### src/rtl/ssb_phasing_combiner.sv
// Phasing-method SSB combiner: delays I to align with the Hilbert quadrature and
// forms I*cos -/+ Q*sin on one shared 16x16 multiplier, saturated to 16 bits.
module ssb_phasing_combiner #(
  parameter int I_DELAY = 15,
  parameter int FRAC    = 15
) (
  input  logic               clk,
  input  logic               rst,
  input  logic               in_valid,
  input  logic signed [15:0] i_in,
  input  logic signed [15:0] q_in,
  input  logic signed [15:0] cos_in,
  input  logic signed [15:0] sin_in,
  input  logic               sideband_sel,
  output logic signed [15:0] dout,
  output logic               out_valid,
  output logic               busy,
  output logic               overrun
);

  // state  | meaning
  // IDLE   | waiting for in_valid; the only state that accepts a sample
  // MUL_I  | acc = i_d * cos
  // MUL_Q  | acc = acc -/+ q * sin, saturated result registered into dout
  // OUT    | out_valid high, dout holds the new sample
  typedef enum logic [1:0] {IDLE, MUL_I, MUL_Q, OUT} state_t;

  localparam int PTR_W = (I_DELAY > 1) ? $clog2(I_DELAY) : 1;
  localparam logic [PTR_W-1:0] PTR_LAST = PTR_W'(I_DELAY - 1);

  state_t             state, state_nxt;
  logic signed [15:0] dly_buf [I_DELAY];
  logic [PTR_W-1:0]   wptr;
  logic signed [15:0] i_r, q_r, cos_r, sin_r;
  logic               sel_r;
  logic signed [32:0] acc, acc_nxt, shifted;
  logic signed [15:0] mul_a, mul_b;
  logic signed [31:0] prod;
  logic signed [32:0] prod_ext;
  logic signed [15:0] sat_val;
  logic               accept;

  assign accept = in_valid && (state == IDLE);
  assign busy   = (state != IDLE);

  always_comb begin
    state_nxt = state;
    case (state)
      IDLE:    if (in_valid) state_nxt = MUL_I;
      MUL_I:   state_nxt = MUL_Q;
      MUL_Q:   state_nxt = OUT;
      OUT:     state_nxt = IDLE;
      default: state_nxt = IDLE;
    endcase
  end

  // The single multiplier sees I/cos in MUL_I and Q/sin otherwise.
  always_comb begin
    mul_a = i_r;
    mul_b = cos_r;
    if (state == MUL_Q) begin
      mul_a = q_r;
      mul_b = sin_r;
    end
  end

  assign prod     = mul_a * mul_b;
  assign prod_ext = {prod[31], prod};

  always_comb begin
    acc_nxt = acc;
    case (state)
      MUL_I:   acc_nxt = prod_ext;
      MUL_Q:   acc_nxt = sel_r ? (acc + prod_ext) : (acc - prod_ext);
      default: acc_nxt = acc;
    endcase
  end

  // Arithmetic shift floors toward minus infinity before the clamp.
  always_comb begin
    shifted = acc_nxt >>> FRAC;
    sat_val = shifted[15:0];
    if (shifted > 33'sd32767)
      sat_val = 16'sh7fff;
    else if (shifted < -33'sd32768)
      sat_val = 16'sh8000;
  end

  always_ff @(posedge clk or posedge rst) begin
    if (rst) begin
      state     <= IDLE;
      wptr      <= '0;
      for (int k = 0; k < I_DELAY; k++) dly_buf[k] <= '0;
      i_r       <= '0;
      q_r       <= '0;
      cos_r     <= '0;
      sin_r     <= '0;
      sel_r     <= 1'b0;
      acc       <= '0;
      dout      <= '0;
      out_valid <= 1'b0;
      overrun   <= 1'b0;
    end else begin
      state     <= state_nxt;
      out_valid <= 1'b0;
      if (accept) begin
        i_r           <= dly_buf[wptr];
        dly_buf[wptr] <= i_in;
        q_r           <= q_in;
        cos_r         <= cos_in;
        sin_r         <= sin_in;
        sel_r         <= sideband_sel;
        wptr          <= (wptr == PTR_LAST) ? '0 : wptr + 1'b1;
      end
      if (in_valid && (state != IDLE)) overrun <= 1'b1;
      if ((state == MUL_I) || (state == MUL_Q)) acc <= acc_nxt;
      // Register the result on entry to OUT so dout is stable while out_valid is high.
      if (state == MUL_Q) begin
        dout      <= sat_val;
        out_valid <= 1'b1;
      end
    end
  end

endmodule
### config.mk
export PLATFORM = asap7
export DESIGN_NAME = ssb_phasing_combiner
export DESIGN_NICKNAME = d
export VERILOG_FILES = /design/src/rtl/ssb_phasing_combiner.sv
export SDC_FILE = /design/constraint.sdc
export NUM_CORES = 2
export LEC_CHECK = 0
export BUFFER_PORTS_ARGS = -buffer_cell BUFx4_ASAP7_75t_R
export CAP_MARGIN = 5
export CORE_ASPECT_RATIO = 0.75
export CORE_UTILIZATION = 45
export CORNER = TC
export DETAILED_ROUTE_END_ITERATION = 6
export PLACE_DENSITY = 0.63
export SYNTH_ARGS = -nofsm -noshare
export SYNTH_HDL_FRONTEND = slang
export SYNTH_SLANG_ARGS = --single-unit
export TNS_END_PERCENT = 50
### constraint.sdc
# times in ps, capacitances in fF
create_clock -name clk -period 4340 [get_ports clk]
set_input_delay 434 -clock clk [delete_from_list [all_inputs] [get_ports clk]]
set_output_delay 434 -clock clk [all_outputs]
set_load 2 [all_outputs]
==> results.sh <==
export IMPL_postSynthCellCount=3676
export IMPL_reg2reg_from="state[1]"
export IMPL_grt_pass1_wl_mm=16.1
export IMPL_clockBufferDepth=3
export IMPL_clock_latency_ps=100
export IMPL_gp_congestion=0.575
export IMPL_whs_path_depth=1
export IMPL_critPathMostFrequentCell="OA21x2"
export IMPL_io_pins=87
export IMPL_final_common_cell="INVx1"
export IMPL_r2r_setup_slack_ps=2372
export IMPL_postCtsSetupBuffers=0
export IMPL_mostFrequentLayoutCells="500 x INVx1, 487 x NAND2x1, 362 x DFFASRHQNx1, 362 x TIEHIx1, 353 x OA21x2"
export IMPL_initial_core_util=0.454
export IMPL_synth_ff_type="DFFASRHQNx1"
export IMPL_cts_tree="built"
export IMPL_overflow=0
export IMPL_reg2reg_depth=38
export IMPL_register_area_um2=137
export IMPL_die_h_um=30.0
export IMPL_ys_seq_area_frac=0.291
export IMPL_cts_hold_buf=0
export IMPL_fillers=5587
export IMPL_finalMaxSlewViolations=0
export IMPL_io_buffers=86
export IMPL_critPathArrivalTime_ps=2040
export IMPL_worst_setup_path_end_kind="flop"
export IMPL_synth_area_um2=471
export IMPL_ys_warn_count=1
export IMPL_min_delay_start="dout[7]"
export IMPL_cts_made_buffers=22
export IMPL_drc=0
export IMPL_cts_sinks=362
export IMPL_hold_violations=0
export IMPL_cp_slowest_cell="NAND2x1"
export IMPL_grt_pass1_vias=28300
export IMPL_avgSynthCellArea_um2=0.128
export IMPL_crit_path_max_fanout=31
export IMPL_fin_crit_sh=0.453
export IMPL_min_to="dout[7]"
export IMPL_async_flop_share=1.00
export IMPL_required_ps=4411
export IMPL_antenna_left=0
export IMPL_multi_input_area_um2=294
export IMPL_maxCapViolCount=0
export IMPL_htreeDepth=1
export IMPL_hold_class="flop to flop"
export IMPL_fin_crit_ps=1968
export IMPL_startpoint_type="flop"
export IMPL_drt_iter0_drc=805
export IMPL_groute_usage_overall=0.105
export IMPL_tightest_slew_ps=281
export IMPL_syn2layout_area_growth_pct=5.82
export IMPL_slowest_delay_ps=139
export IMPL_core_area_mm2=0.00104
export IMPL_vias=32800
export IMPL_drive_gt1_frac=0.330
export IMPL_grt_max_degree=122
export IMPL_timing_setup_tns_ps=0
export IMPL_clockRootBuffer="BUFx8"
export IMPL_path_class="flop to flop"
export IMPL_relSlewSlack=0.122
export IMPL_finalSetupViolations=0
export IMPL_rsz0062_at_grt="false"
export IMPL_rows=103
export IMPL_status="finished, final reports clean"
export IMPL_dp_hpwl_mm=7.60
export IMPL_diodes=0
export IMPL_rr_endpoint="dout[1]"
export IMPL_avgViaCountPerCell=7.78
export IMPL_synth_seq_cells=362
export IMPL_max_freq_ghz=0.508
export IMPL_die_area_mm2=0.00118
export IMPL_clkTransAtPathRegs_ps=16
export IMPL_cts_resized=0
export IMPL_post_drt_wl_per_cell_um=2.49
export IMPL_routed_wl_mm=10.5
export IMPL_clock_skew_ps=13.6
export IMPL_yosys_cell_types_count=48
export IMPL_firstDrtPassIters=4
export IMPL_nets=4256
export IMPL_die_w_um=39.4
==> sequential cells by signal (all words and copies together), names as in the netlist <==
| signal | cells |
|---|---|
| dout | 16 |
| i_r | 16 |
| sel_r | 1 |
| acc | 33 |
| cos_r | 16 |
| wptr | 4 |
| dly_buf | 240 |
| out_valid | 1 |
| sin_r | 16 |
| state | 2 |
| overrun | 1 |
| q_r | 16 |
==> critical path, delay by kind of cell (launching register included) <==
family	cells	cell delay [ps]
AO/OA/AOI/OAI	16	600
adder cells (fa/ha/maj)	5	304
XOR/XNOR	5	170
flip-flops	1	132
buffers and inverters	4	264
AND/OR/NAND/NOR	8	423
==> cells in the mapped netlist (9+ instances only) <==
cell | count | area [µm²]
OR4x1 | 25 | 2.55
OA21x2 | 353 | 36.0
NOR2x1 | 86 | 7.52
AND2x2 | 255 | 22.3
AND3x1 | 85 | 7.44
XNOR2x2 | 144 | 23.1
AO21x1 | 175 | 15.3
MAJx2 | 63 | 8.27
BUFx2 | 224 | 16.3
NAND2x1 | 487 | 42.6
XOR2x2 | 90 | 14.4
INVx1 | 503 | 22.0
AOI21x1 | 67 | 7.81
OA211x2 | 142 | 16.6
OA31x2 | 11 | 2.41
AND4x1 | 26 | 2.65
OR2x2 | 65 | 5.69
DFFASRHQNx1 | 362 | 137
OR3x1 | 108 | 9.45
AOI22x1 | 13 | 1.90
OA22x2 | 9 | 1.31
FAx1 | 237 | 48.4
OAI21x1 | 60 | 7.00
==> area by class of cell <==
class	count	share of cell area
clock buffers	28	0.0152
multi-input cells	2572	0.589
tie cells	362	0.0318
repair buffers	125	0.0255
clock inverters	8	0.00307
flip-flops and latches	362	0.275
well taps	258	0.0151
inverters	506	0.0447
==> layer usage <==
layer,wire length (µm),vias up,share of wire,global-route usage
M3,4690,2015,0.45,0.192
M5,117,0,0.011,0.00783
M4,1170,112,0.11,0.0218
M7,0,-,0,0
M1,-,11500,-,-
M2,4550,19200,0.43,0.297
M6,0,0,0,0
==> stage by stage <==
step / cells / instance area [µm²] / utilization / worst slack, ps / hold WS (ps)
finish: 4221 / 498 / 0.480 / 2372 / 58.6
global route: 4221 / 498 / 0.480 / 2298 / 61.0
CTS: 4220 / 498 / 0.480 / 2382 / 59.0
detailed placement: 4184 / 489 / 0.471 / 2396 / 59.4
global placement: 4183 / 489 / 0.471 / 2420 / 59.0
floorplan: 4037 / 487 / - / 2770 / 55.2
==> worst max path at each step <==
stage,slack [ps],from,endpoint
3_5_place_dp,2396,state[1],dout[1]
6_report,2372,state[1],dout[1]
2_1_floorplan,2770,state[0],dout[12]
4_1_cts,2382,state[1],dout[1]
3_3_place_gp,2420,state[1],dout[1]
5_1_grt,2298,state[1],dout[1]
==> cells by family after synthesis <==
logic type                 count (synthesis)  synth area share
and+or+nand+nor                         1161             0.220
xor gates and xnor gates                 235            0.0801
other                                      1         0.0000929
DFF                                      362             0.291
buffers and inverters                    741            0.0850
AOI/OAI and AO/OA                        876             0.203
adders and majority gates                300             0.120
Power is not shown: default switching activity piles up to over one toggle a cycle in this logic, so the estimate is an artifact.
